===== config.mk =====
export PLATFORM = ihp-sg13g2
export DESIGN_NAME = rf_write_arbiter
export DESIGN_NICKNAME = d
export VERILOG_FILES = /design/src/rtl/rf_pkg.sv /design/src/rtl/rf_wr_fifo.sv /design/src/rtl/rf_write_arbiter.sv
export SDC_FILE = /design/constraint.sdc
export NUM_CORES = 1
export LEC_CHECK = 0
export BUFFER_PORTS_ARGS = -buffer_cell sg13g2_buf_2
export CAP_MARGIN = 20
export CORE_ASPECT_RATIO = 1.25
export CORE_MARGIN = 17
export CORE_UTILIZATION = 55
export DETAILED_ROUTE_END_ITERATION = 8
export PLACE_DENSITY = 0.87
export SLEW_MARGIN = 20
export SYNTH_ARGS = -nofsm -noshare
export SYNTH_HDL_FRONTEND = slang
export SYNTH_SLANG_ARGS = --single-unit

===== constraint.sdc =====
create_clock -name clk -period 1.2 [get_ports clk]
set_input_delay 0.3 -clock clk [delete_from_list [all_inputs] [get_ports clk]]
set_output_delay 0.3 -clock clk [all_outputs]
set_load 0.05 [all_outputs]

===== src/rtl/rf_pkg.sv =====
// Shared constants and write-request type for the register-file write path.
// Default parameter values for the write arbiter and its result buffer.
package rf_pkg;

  localparam int DATA_W       = 16;
  localparam int ADDR_W       = 2;
  localparam int NUM_REGS     = 1 << ADDR_W;
  localparam int FIFO_DEPTH   = 2;
  localparam int STARVE_LIMIT = 3;

  typedef struct packed {
    logic              we;
    logic [ADDR_W-1:0] rd;
    logic [DATA_W-1:0] data;
  } wr_req_t;

  function automatic logic [NUM_REGS-1:0] rd_onehot(input logic [ADDR_W-1:0] rd);
    return NUM_REGS'(1) << rd;
  endfunction

endpackage


===== src/rtl/rf_wr_fifo.sv =====
// Synchronous FIFO of {rd, data} multi-cycle results.
// Per-slot valid and rd vectors are exported so the arbiter can build its pending mask.
module rf_wr_fifo #(
  parameter int RD_W   = 2,
  parameter int DATA_W = 16,
  parameter int DEPTH  = 2,
  localparam int PTR_W = $clog2(DEPTH),
  localparam int CNT_W = $clog2(DEPTH + 1)
) (
  input  logic                        clk,
  input  logic                        reset,
  input  logic                        push,
  input  logic [RD_W-1:0]             push_rd,
  input  logic [DATA_W-1:0]           push_data,
  input  logic                        pop,
  output logic [RD_W-1:0]             head_rd,
  output logic [DATA_W-1:0]           head_data,
  output logic [CNT_W-1:0]            count,
  output logic                        full,
  output logic                        empty,
  output logic [DEPTH-1:0]            ent_valid,
  output logic [DEPTH-1:0][RD_W-1:0]  ent_rd
);

  logic [RD_W-1:0]   rd_mem   [DEPTH];
  logic [DATA_W-1:0] data_mem [DEPTH];

  logic [PTR_W-1:0] wr_ptr_reg, rd_ptr_reg;
  logic [CNT_W-1:0] count_reg;
  logic             do_push, do_pop;

  assign full    = (count_reg == CNT_W'(DEPTH));
  assign empty   = (count_reg == '0);
  assign count   = count_reg;
  // A full buffer refuses pushes even when it pops in the same cycle.
  assign do_push = push && !full;
  assign do_pop  = pop && !empty;

  assign head_rd   = rd_mem[rd_ptr_reg];
  assign head_data = data_mem[rd_ptr_reg];

  always_ff @(posedge clk) begin
    if (!reset && do_push) begin
      rd_mem[wr_ptr_reg]   <= push_rd;
      data_mem[wr_ptr_reg] <= push_data;
    end
  end

  always_ff @(posedge clk) begin
    if (reset) begin
      wr_ptr_reg <= '0;
      rd_ptr_reg <= '0;
      count_reg  <= '0;
    end else begin
      if (do_push) wr_ptr_reg <= wr_ptr_reg + PTR_W'(1);
      if (do_pop)  rd_ptr_reg <= rd_ptr_reg + PTR_W'(1);
      case ({do_push, do_pop})
        2'b10:   count_reg <= count_reg + CNT_W'(1);
        2'b01:   count_reg <= count_reg - CNT_W'(1);
        default: count_reg <= count_reg;
      endcase
    end
  end

  // Slot gi holds live data when its distance from the read pointer is below count.
  generate
    for (genvar gi = 0; gi < DEPTH; gi++) begin : g_slot
      logic [PTR_W-1:0] offset;
      assign offset        = PTR_W'(gi) - rd_ptr_reg;
      assign ent_valid[gi] = (CNT_W'(offset) < count_reg);
      assign ent_rd[gi]    = rd_mem[gi];
    end
  endgenerate

endmodule


===== src/rtl/rf_write_arbiter.sv =====
// Shares the register-file write port between write-back and buffered multi-cycle results,
// with a starvation counter that forces a buffer slot and stalls write-back.
module rf_write_arbiter #(
  parameter int DATA_W       = rf_pkg::DATA_W,
  parameter int ADDR_W       = rf_pkg::ADDR_W,
  parameter int FIFO_DEPTH   = rf_pkg::FIFO_DEPTH,
  parameter int STARVE_LIMIT = rf_pkg::STARVE_LIMIT,
  localparam int NUM_REGS    = 1 << ADDR_W
) (
  input  logic                clk,
  input  logic                reset,
  input  logic                wb_we,
  input  logic [ADDR_W-1:0]   wb_rd,
  input  logic [DATA_W-1:0]   wb_data,
  input  logic                mu_valid,
  input  logic [ADDR_W-1:0]   mu_rd,
  input  logic [DATA_W-1:0]   mu_data,
  output logic                mu_ready,
  output logic                stall_wb,
  output logic                rf_we,
  output logic [ADDR_W-1:0]   rf_wa,
  output logic [DATA_W-1:0]   rf_wd,
  output logic [NUM_REGS-1:0] pend_mask
);
  import rf_pkg::*;

  localparam int CNT_W    = $clog2(FIFO_DEPTH + 1);
  localparam int STARVE_W = $clog2(STARVE_LIMIT + 1);
  localparam logic [STARVE_W-1:0] STARVE_MAX = STARVE_W'(STARVE_LIMIT);

  logic                                fifo_push, fifo_pop, fifo_full, fifo_empty;
  logic [ADDR_W-1:0]                   head_rd;
  logic [DATA_W-1:0]                   head_data;
  logic [CNT_W-1:0]                    fifo_count;
  logic [FIFO_DEPTH-1:0]               ent_valid;
  logic [FIFO_DEPTH-1:0][ADDR_W-1:0]   ent_rd;

  logic                has_head, force_buf, grant_wb, grant_buf;
  logic [STARVE_W-1:0] starve_cnt_reg, starve_cnt_next;
  logic                rf_we_reg, rf_we_next;
  logic [ADDR_W-1:0]   rf_wa_reg, rf_wa_next;
  logic [DATA_W-1:0]   rf_wd_reg, rf_wd_next;

  assign mu_ready  = (fifo_count < CNT_W'(FIFO_DEPTH));
  assign fifo_push = mu_valid && !fifo_full && !reset;
  assign fifo_pop  = grant_buf && !reset;

  rf_wr_fifo #(
    .RD_W   (ADDR_W),
    .DATA_W (DATA_W),
    .DEPTH  (FIFO_DEPTH)
  ) u_fifo (
    .clk       (clk),
    .reset     (reset),
    .push      (fifo_push),
    .push_rd   (mu_rd),
    .push_data (mu_data),
    .pop       (fifo_pop),
    .head_rd   (head_rd),
    .head_data (head_data),
    .count     (fifo_count),
    .full      (fifo_full),
    .empty     (fifo_empty),
    .ent_valid (ent_valid),
    .ent_rd    (ent_rd)
  );

  always_comb begin
    has_head  = !fifo_empty;
    force_buf = has_head && (starve_cnt_reg == STARVE_MAX);
    grant_wb  = wb_we && !force_buf;
    grant_buf = has_head && (!wb_we || force_buf);
    stall_wb  = !reset && wb_we && force_buf;
  end

  // The counter only advances while a buffered result loses to write-back.
  always_comb begin
    starve_cnt_next = '0;
    if (has_head && grant_wb) begin
      if (starve_cnt_reg != STARVE_MAX) starve_cnt_next = starve_cnt_reg + STARVE_W'(1);
      else                              starve_cnt_next = STARVE_MAX;
    end
  end

  // Address and data hold their last value on idle cycles; only rf_we drops.
  always_comb begin
    rf_we_next = grant_wb || grant_buf;
    rf_wa_next = rf_wa_reg;
    rf_wd_next = rf_wd_reg;
    if (grant_wb) begin
      rf_wa_next = wb_rd;
      rf_wd_next = wb_data;
    end else if (grant_buf) begin
      rf_wa_next = head_rd;
      rf_wd_next = head_data;
    end
  end

  always_ff @(posedge clk) begin
    if (reset) begin
      starve_cnt_reg <= '0;
      rf_we_reg      <= 1'b0;
      rf_wa_reg      <= '0;
      rf_wd_reg      <= '0;
    end else begin
      starve_cnt_reg <= starve_cnt_next;
      rf_we_reg      <= rf_we_next;
      rf_wa_reg      <= rf_wa_next;
      rf_wd_reg      <= rf_wd_next;
    end
  end

  assign rf_we = rf_we_reg;
  assign rf_wa = rf_wa_reg;
  assign rf_wd = rf_wd_reg;

  // Destinations still owed to the register file: buffered entries plus the write in flight.
  always_comb begin
    pend_mask = '0;
    for (int e = 0; e < FIFO_DEPTH; e++) begin
      if (ent_valid[e]) pend_mask[ent_rd[e]] = 1'b1;
    end
    if (rf_we_reg) pend_mask[rf_wa_reg] = 1'b1;
  end

endmodule

==> impl_metrics.csv, run 1 <==
group,metric,value,unit
drt,drc_errors,0,
sta,max_freq,693,MHz
finish,final_cells,423,
sta,setup_viol,5,
global_route,grt.overflow.total,0,
drt,wl_per_cell,24.5,um
power,total_power,6.12,mW
sta,fin_crit_sh,1.20,
drt,wl_metal4,231,um
hold_path,hold_path.class,"in -> reg",
synth,netlist_instances,252,
placement,gp_congestion,0.511,
sta,fin_ws,-0.243,ns
floorplanning,fp.dieH,143,um
global_route,grt_pass1_wl,15900,um
power,p_comb_frac,0.143,
drt,vias,2330,
worst_setup_path,cp-start-kind,"flop",
finish,drive_gt1_frac,0.258,
placement,dpl.hpwl,7920,um
global_route,antenna_found_initial,0,
sta,hold_viol_final,0,
clocking,cts.sinks,62,
clocking,cts_buffers,17,
placement,port_buffers,64,
clocking,clk_path_buf_depth,2,
worst_setup_path,required,0.90,ns
power,cell_internal_pwr,4.90,mW
floorplanning,die_x,121,um
power,peakVddDrop,0.00753,V
worst_setup_path,critPathKind,"reg -> out",
drt,drt-initial-drc-count,162,
clocking,htree_levels,4,
sta,fin_skew,0.00571,ns
sta,timing.final.crit_period,1.44,ns
drt,routed_wl,10400,um
worst_setup_path,crit_path_max_fanout,3,
clocking,cts_tree,"built",
floorplanning,rows,28,
job,max_cap_viol_count,0,
drt,avgViaCountPerCell,5.51,
power,power.leakage,191,nW
finish,area_delta_synth_final,32.3,%
power,p_per_area,883,nW/um^2
finish,largest_reg_flops,32,
synth,yosysSeqAreaShare,0.580,
floorplanning,die-area,17400,um^2
finish,fin_nets,450,
sta,final_max_slew_viol_count,0,
sta,rsz0062_at_grt,"yes",
sta,drv_fanout,1,
clocking,clk_latency,0.33,ns
synth,synth.avg_cell_area,20.8,um^2
placement,dp_cells,385,
sta,worst_pin_slew,0.277,ns
power,p_sw,1.23,mW
drt,wl_metal2,6230,um
worst_setup_path,cp_slowest_stage_delay,0.20,ns
floorplanning,initial_core_util,0.570,
power,clkPwrFrac,0.284,
finish,diodes,0,
sta,setup_tns,-0.988,ns
synth,synth_warnings,1,
floorplanning,taps,0,
drt,wl_metal3,3900,um
worst_setup_path,end_kind,"output port",
floorplanning,core_region_area,9200,um^2
worst_setup_path,cp_common_cell,"o21ai_1",
sta,hold_ws,0.164,ns
power,switching_share,0.200,
status,status,"complete, but fails checks",
drt,drt-pass1-iter-count,4,
synth,synth_cell_types,26,
power,seqPwrFrac,0.573,
sta,slew_headroom,0.890,
synth,synth_area,5240,um^2
clocking,root_buffer,"buf_4",
clocking,path_clk_slew,0.03,ns
worst_setup_path,path_cells,"inv_4, o21ai_1, nand2_1, o21ai_1, buf_4",
drt,ant_nets,0,
global_route,grt_usage,0.0862,
floorplanning,pin_count,65,
global_route,grt_max_degree,17,
worst_setup_path,slowest_stage,"dfrbpq_2",
global_route,grt_pass1_vias,2373,
status,violations,"max-fanout violations, negative setup slack",
synth,synth-seq-cells,62,
worst_setup_path,arrival,1.14,ns
[through the flow]
| step | worst slack (ns) | cell area, um^2 | utilization |
|---|---|---|---|
| final | -0.243 | 6930 | 0.754 |
| after global routing | -0.334 | 6930 | 0.754 |
| after CTS | -0.221 | 6890 | 0.750 |
| after detailed placement | -0.00564 | 6310 | 0.686 |
| after global placement | 0.0698 | 6310 | 0.686 |
| after floorplan | -0.00515 | 5700 | - |
[critical path, delay by kind of cell (launching register included)]
kind | cells | cell delay (ns)
DFF | 1 | 0.20
AOI/OAI and AO/OA | 2 | 0.29
buffers and inverters | 2 | 0.20
and+or+nand+nor | 1 | 0.12
[power groups by stage]
stage | Sequential [mW] | Combinational [mW] | Clock (mW)
2_1_floorplan | 3.57 | 0.534 | 0
3_3_place_gp | 3.52 | 0.803 | 0
3_5_place_dp | 3.53 | 0.831 | 0
4_1_cts | 3.51 | 0.860 | 1.76
5_1_grt | 3.54 | 0.953 | 1.87
6_report | 3.51 | 0.877 | 1.74
[Yosys cell counts]
cell      count  area, um^2
dfrbpq_1     62        3040
mux2_1       43         780
o21ai_1      26         236
a22oi_1      16         174
a21oi_1      15         136
nor2b_1      13         118
nor2_1       11        79.8
nand2_1      10        72.6
inv_1         8        43.5
nand3_1       8        72.6
a221oi_1      6        87.1
buf_1         6        43.5
nand2b_1      4        36.3
and2_1        3        27.2
buf_8         3        70.8
nand2_2       3        32.7
a21oi_2       2        29.0
buf_2         2        18.1
buf_4         2        29.0
nor3_2        2        32.7
xnor2_1       2        29.0
nand2b_2      1        14.5
nand4_1       1        10.9
or2_1         1        9.07
tiehi         1        7.26
xor2_1        1        14.5
[worst paths after layout]
check                                startpoint                    end  slack [ns]  depth (start not counted)
worst max register to register  u_fifo.count[0]    u_fifo.rd_mem[0][1]        0.03                          7
worst min-delay path                 mu_data[3]  u_fifo.data_mem[0][3]        0.16                          2
worst max-delay path            u_fifo.count[0]           pend_mask[2]       -0.24                          5
worst min register to register         rf_wd[2]               rf_wd[2]        0.30                          2
[cell families after synthesis]
kind of cell / count (synthesis) / synth area share
mux: 43 / 0.149
other cells: 1 / 0.00138
flops: 62 / 0.580
compound gates: 65 / 0.126
simple gates: 57 / 0.0966
buf+inv: 21 / 0.0391
xor+xnor: 3 / 0.00831
[metal layers]
layer | track usage | vias up | share of wire
Metal3 | 0.116 | 56 | 0.38
Metal1 | - | 1224 | -
Metal5 | 0 | - | 0
Metal4 | 0 | 0 | 0.022
Metal2 | 0.244 | 1050 | 0.60
[area by class of cell]
cell class	count	area (um^2)
timing repair buffer	91	882
clock buffer	30	486
multi-input combinational	168	2010
tie	62	450
fill	397	2260
inverter	8	54.4
sequential	62	3040
clock inverter	2	10.9
[placed cells by master, fill, tap and decap left out, types with 2 or more instances in the layout]
cell type,n
a21oi_1,14
a21oi_2,3
a221oi_1,6
a22oi_1,16
and2_1,3
buf_1,29
buf_2,66
buf_4,6
buf_8,20
dfrbpq_1,59
dfrbpq_2,3
inv_1,8
inv_4,2
mux2_1,43
nand2_1,8
nand2_2,5
nand2b_1,4
nand3_1,8
nor2_1,10
nor2b_1,13
nor3_2,2
o21ai_1,26
tiehi,62
xnor2_1,2
[timing repair]
item,CTS,global route
hold buffers,0,0
gates resized for setup,11,8
setup buffers,5,1
cloned,0,0
endpoints found under the setup margin,5,25
pin swaps,5,5
No activity file was read; power rests on OpenSTA's default activity.
==> inputs of run 2 (changes only) <==
--- a/config.mk
+++ b/config.mk
@@ -11,7 +11,7 @@
 export CORE_MARGIN = 17
 export CORE_UTILIZATION = 55
 export DETAILED_ROUTE_END_ITERATION = 8
-export PLACE_DENSITY = 0.87
+export PLACE_DENSITY = 0.82
 export SLEW_MARGIN = 20
 export SYNTH_ARGS = -nofsm -noshare
 export SYNTH_HDL_FRONTEND = slang
==> constraint.sdc (replaced) <==
create_clock -name clk -period 1.55 [get_ports clk]
set_input_delay 0.3875 -clock clk [delete_from_list [all_inputs] [get_ports clk]]
set_output_delay 0.3875 -clock clk [all_outputs]
set_load 0.05 [all_outputs]
==> run 2 against run 1 <==
  * The run ends with max-fanout violations unresolved
  * Worst hold slack better by 0.086 ns
  * Clock power down 30%
  * Routed wire length down 2.0%
  * Cell count down 4.0%
  * Total power down 25%
  * Clock-buffer cell count down 13
  * Combinational power down 25%
  * Sequential share of layout area up 1.2 points
  * Sequential cell count unchanged
  * Critical path depth unchanged
  * Utilization down 2.1 points
  * Critical path type unchanged
  * Largest cell class unchanged
==> impl_metrics.csv, run 2 (synthesis results as in run 1) <==
group,metric,value,unit
finish,area_delta_synth_final,28.7,%
clocking,cts_tree,"built",
worst_setup_path,critPathKind,"reg -> out",
finish,nFillCells,418,
finish,design_area,6740,um^2
sta,final_max_slew_viol_count,0,
sta,fin_ws,0.0310,ns
drt,avgViaCountPerCell,5.62,
clocking,htree_levels,4,
power,clkPwrFrac,0.263,
drt,drt-pass1-iter-count,6,
finish,largest_reg_flops,32,
global_route,grt.overflow.total,0,
job,max_cap_viol_count,0,
placement,gp_congestion,0.499,
global_route,grt_max_degree,17,
sta,hold_viol_final,0,
status,status,"complete, but fails checks",
floorplanning,fp.dieH,143,um
placement,dp_slack,0.191,ns
drt,highest_layer,"Metal4",
drt,drc_errors,0,
clocking,cts.sinks,62,
floorplanning,die_x,121,um
global_route,grt_pass1_vias,2378,
drt,wl_metal3,4190,um
floorplanning,die-area,17400,um^2
clocking,clk_path_buf_depth,2,
sta,fin_crit_sh,0.980,
drt,drt-initial-drc-count,135,
worst_setup_path,crit_path_max_fanout,4,
finish,final_cells,406,
sta,slew_headroom,0.843,
floorplanning,core_region_area,9200,um^2
worst_setup_path,r2r_cells,6,
hold_path,hold_path.class,"in -> reg",
worst_setup_path,cp-start-kind,"flop",
clocking,clk_latency,0.33,ns
power,p_sw,0.902,mW
drt,wl_per_cell,25.0,um
sta,fin_skew,0.00407,ns
floorplanning,taps,0,
worst_setup_path,arrival,1.13,ns
finish,final_util,0.733,
global_route,grt_usage,0.0845,
power,p_per_area,680,nW/um^2
finish,final_cell_mix,"tiehi, buf_2, dfrbpq_1",
floorplanning,initial_core_util,0.570,
global_route,grt_pass1_wl,15600,um
clocking,cts_buffers,17,
placement,dpl.hpwl,7810,um
placement,port_buffers,64,
clocking,root_buffer,"buf_4",
power,power.leakage,198,nW
finish,drive_gt1_frac,0.246,
power,switching_share,0.197,
worst_setup_path,end_kind,"output port",
hold_path,worstHoldPathCells,2,
worst_setup_path,required,1.16,ns
sta,setup_viol,0,
sta,worst_pin_slew,0.393,ns
floorplanning,rows,28,
floorplanning,pin_count,65,
sta,timing.final.crit_period,1.52,ns
drt,vias,2280,
global_route,antenna_found_initial,0,
sta,drv_fanout,1,
finish,fin_nets,446,
placement,dp_cells,382,
drt,wl_metal4,511,um
drt,routed_wl,10200,um
placement,placed_cell_area,6250,um^2
drt,wl_metal2,5450,um
finish,diodes,0,
power,cell_internal_pwr,3.69,mW
power,seqPwrFrac,0.593,
status,violations,"max-fanout violations",
drt,ant_nets,0,
power,p_comb_frac,0.144,
sta,max_freq,658,MHz
sta,rsz0062_at_grt,"yes",
power,peakVddDrop,0.00355,V
power,total_power,4.59,mW
clocking,path_clk_slew,0.03,ns
==> run 2: through the flow <==
step | hold slack [ns] | setup TNS (ns)
after floorplan | 0.277 | 0
after global placement | 0.277 | 0
after detailed placement | 0.284 | 0
after CTS | 0.238 | 0
after global routing | 0.230 | -0.159
final | 0.250 | 0
==> run 2: routing by layer <==
layer   vias to the layer above  GRT usage
Metal5                        -          0
Metal4                        0    0.00244
Metal1                     1200          -
Metal2                      993      0.221
Metal3                       87      0.125
==> run 2: final timing paths <==
kind	from	end	slack (ns)
setup / recovery	u_fifo.count[0]	pend_mask[2]	0.03
hold / removal	reset	rf_wd[15]	0.25
setup reg to reg	u_fifo.count[0]	u_fifo.data_mem[0][11]	0.33
hold reg to reg	rf_wd[2]	rf_wd[2]	0.29
==> run 2: worst max-delay path: stages (launching register included) <==
cell and delay, ns:
dfrbpq_2 0.21, inv_4 0.03, o21ai_1 0.17, nand2_1 0.12, o21ai_1 0.12, buf_4 0.16
==> run 2: layout make-up <==
type                    instances  area, um^2  area share
flip-flops and latches         62        3040       0.451
multi-input cells             168        2010       0.298
repair buffers                 87         789       0.117
tie cells                      62         450      0.0667
clock buffers                  17         392      0.0581
inverters                       8        49.0     0.00726
clock inverters                 2        10.9     0.00161
==> run 2: what timing repair did <==
item	4_1_cts	5_1_grt
pin swaps	3	2
setup buffers	4	1
endpoints found under the setup margin	4	5
hold buffers	0	0
gates resized for setup	5	9
==> run 2: power by group through the flow <==
stage,sequential [mW],combinational (mW),clock [mW]
after CTS,2.72,0.651,1.23
after global routing,2.75,0.723,1.29
after global placement,2.72,0.617,0
after floorplan,2.76,0.413,0
final,2.72,0.661,1.21
after detailed placement,2.73,0.637,0
==> inputs of run 3 (changes only) <==
--- a/config.mk
+++ b/config.mk
@@ -9,9 +9,9 @@
 export CAP_MARGIN = 20
 export CORE_ASPECT_RATIO = 1.25
 export CORE_MARGIN = 17
-export CORE_UTILIZATION = 55
+export CORE_UTILIZATION = 49
 export DETAILED_ROUTE_END_ITERATION = 8
-export PLACE_DENSITY = 0.82
+export PLACE_DENSITY = 0.77
 export SLEW_MARGIN = 20
 export SYNTH_ARGS = -nofsm -noshare
 export SYNTH_HDL_FRONTEND = slang
==> constraint.sdc (replaced) <==
create_clock -name clk -period 1.25 [get_ports clk]
set_input_delay 0.3125 -clock clk [delete_from_list [all_inputs] [get_ports clk]]
set_output_delay 0.3125 -clock clk [all_outputs]
set_load 0.05 [all_outputs]
==> run 3 against run 2 <==
  * The run ends with max-fanout violations, negative setup slack unresolved
  * Sequential power grew 24%
  * Utilization decreased by 7.7 points
  * Via count down 2.7%
  * Sequential share of layout area down 0.77 points
  * Combinational power rose by 26%
  * Global-route usage shrank 1.1 points
  * Worst hold slack worse by 0.070 ns
  * Sequential cell count is the same
  * Register-to-register slack got worse by 0.35 ns
  * Routed wire length decreased by 3.8%
  * Critical endpoint is now pend_mask[3]
  * Largest cell class unchanged
  * Highest routed layer unchanged
==> impl_metrics.csv, run 3 (synthesis results as in run 1) <==
group,metric,value,unit
clocking,root_buffer,"buf_4",
sta,timing.final.crit_period,1.41,ns
placement,port_buffers,64,
placement,placed_cell_area,6300,um^2
status,violations,"max-fanout violations, negative setup slack",
hold_path,hold_path.class,"in -> reg",
power,peakVddDrop,0.0124,V
placement,dpl.hpwl,7530,um
clocking,htree_levels,4,
global_route,grt_max_degree,17,
finish,drive_gt1_frac,0.263,
floorplanning,pin_count,65,
status,status,"complete, but fails checks",
worst_setup_path,crit_path_max_fanout,4,
sta,fin_ws,-0.160,ns
worst_setup_path,arrival,1.10,ns
drt,ant_nets,0,
power,power.leakage,270,nW
floorplanning,die_x,127,um
floorplanning,fp.dieH,150,um
sta,hold_viol_final,0,
placement,dp_cells,386,
global_route,grt.overflow.total,0,
finish,final_cells,414,
floorplanning,core_region_area,10500,um^2
placement,gp_congestion,0.516,
sta,max_freq,709,MHz
worst_setup_path,end_kind,"output port",
drt,drt-pass1-iter-count,4,
finish,diodes,0,
worst_setup_path,critPathKind,"reg -> out",
power,p_per_area,830,nW/um^2
global_route,antenna_found_initial,0,
finish,mostFrequentLayoutCell,"buf_2",
sta,fin_crit_sh,1.13,
finish,largest_reg_flops,32,
floorplanning,rows,30,
sta,rsz0062_at_grt,"yes",
floorplanning,initial_core_util,0.502,
floorplanning,die-area,18900,um^2
finish,design_area,6860,um^2
clocking,cts.sinks,62,
clocking,path_clk_slew,0.03,ns
clocking,clk_latency,0.33,ns
finish,fin_nets,454,
sta,setup_viol,9,
drt,routed_wl,9770,um
drt,avgViaCountPerCell,5.36,
global_route,grt_pass1_wl,14900,um
global_route,grt_usage,0.0739,
global_route,grt_pass1_vias,2320,
sta,drv_fanout,1,
drt,drt-initial-drc-count,109,
worst_setup_path,required,0.94,ns
clocking,cts_tree,"built",
job,max_cap_viol_count,0,
finish,area_delta_synth_final,30.9,%
sta,worst_pin_slew,0.340,ns
sta,fin_skew,0.00408,ns
drt,wl_per_cell,23.6,um
clocking,clk_path_buf_depth,2,
sta,slew_headroom,0.865,
sta,final_max_slew_viol_count,0,
drt,vias,2219,
finish,final_cell_mix,"buf_2, tiehi, dfrbpq_1",
clocking,cts_buffers,17,
worst_setup_path,cp-start-kind,"flop",
drt,drc_errors,0,
floorplanning,taps,0,
-- run 3: cell count changes in the layout (fill, tap and decap cells not counted), moves of 2 or more --
cell / previous run / this run
buf_8: 17 / 19
buf_2: 62 / 67
buf_4: 5 / 8
buf_1: 20 / 18
-- run 3: where the power goes --
| group | switching, mW | internal [mW] |
|---|---|---|
| Clock | 0.529 | 0.966 |
| Combinational | 0.415 | 0.417 |
| Sequential | 0.164 | 3.21 |
| Total | 1.11 | 4.59 |
-- run 3: final cells by class --
| cell class | instances | area, um^2 |
|---|---|---|
| tie | 62 | 450 |
| multi-input combinational | 168 | 2000 |
| timing repair buffer | 95 | 911 |
| clock buffer | 17 | 392 |
| inverter | 8 | 54.4 |
| fill | 516 | 3590 |
| sequential | 62 | 3040 |
| clock inverter | 2 | 10.9 |
-- run 3: worst paths after layout --
check	from	cells past startpoint	slack [ns]	to
hold / removal	mu_data[5]	2	0.18	u_fifo.data_mem[0][5]
setup / recovery	u_fifo.count[0]	5	-0.16	pend_mask[3]
hold reg to reg	rf_wd[2]	2	0.28	rf_wd[2]
setup reg to reg	u_fifo.count[0]	9	-0.02	u_fifo.data_mem[0][8]
-- run 3: per-stage QoR --
step | utilization | total power, mW | TNS, ns | hold slack, ns | setup slack [ns]
after CTS | 0.650 | 5.72 | -0.585 | 0.167 | -0.141
after detailed placement | 0.603 | 4.18 | 0 | 0.280 | 0.103
after global placement | 0.603 | 4.15 | 0 | 0.277 | 0.104
after global routing | 0.657 | 5.93 | -1.88 | 0.149 | -0.244
final | 0.657 | 5.70 | -0.696 | 0.181 | -0.160
after floorplan | - | 3.94 | 0 | 0.277 | 0.0175
-- run 3: critical path, stage by stage, from the launching register on --
cell	delay [ns]
dfrbpq_2	0.21
inv_4	0.03
o21ai_1	0.14
nand2_1	0.11
o21ai_1	0.12
buf_4	0.16
-- run 3: metal layers --
layer	share of wire	vias to the layer above	global-route usage	wire length, um
Metal1	-	1220	-	-
Metal3	0.38	35	0.102	3750
Metal5	0	-	0	0
Metal2	0.60	964	0.207	5860
Metal4	0.017	0	0.00101	165
-- run 3: what timing repair did --
item / CTS / global route
setup buffers: 5 / 4
resized for setup: 11 / 8
hold buffers: 0 / 0
setup endpoints to repair: 5 / 15
pin swaps: 5 / 5
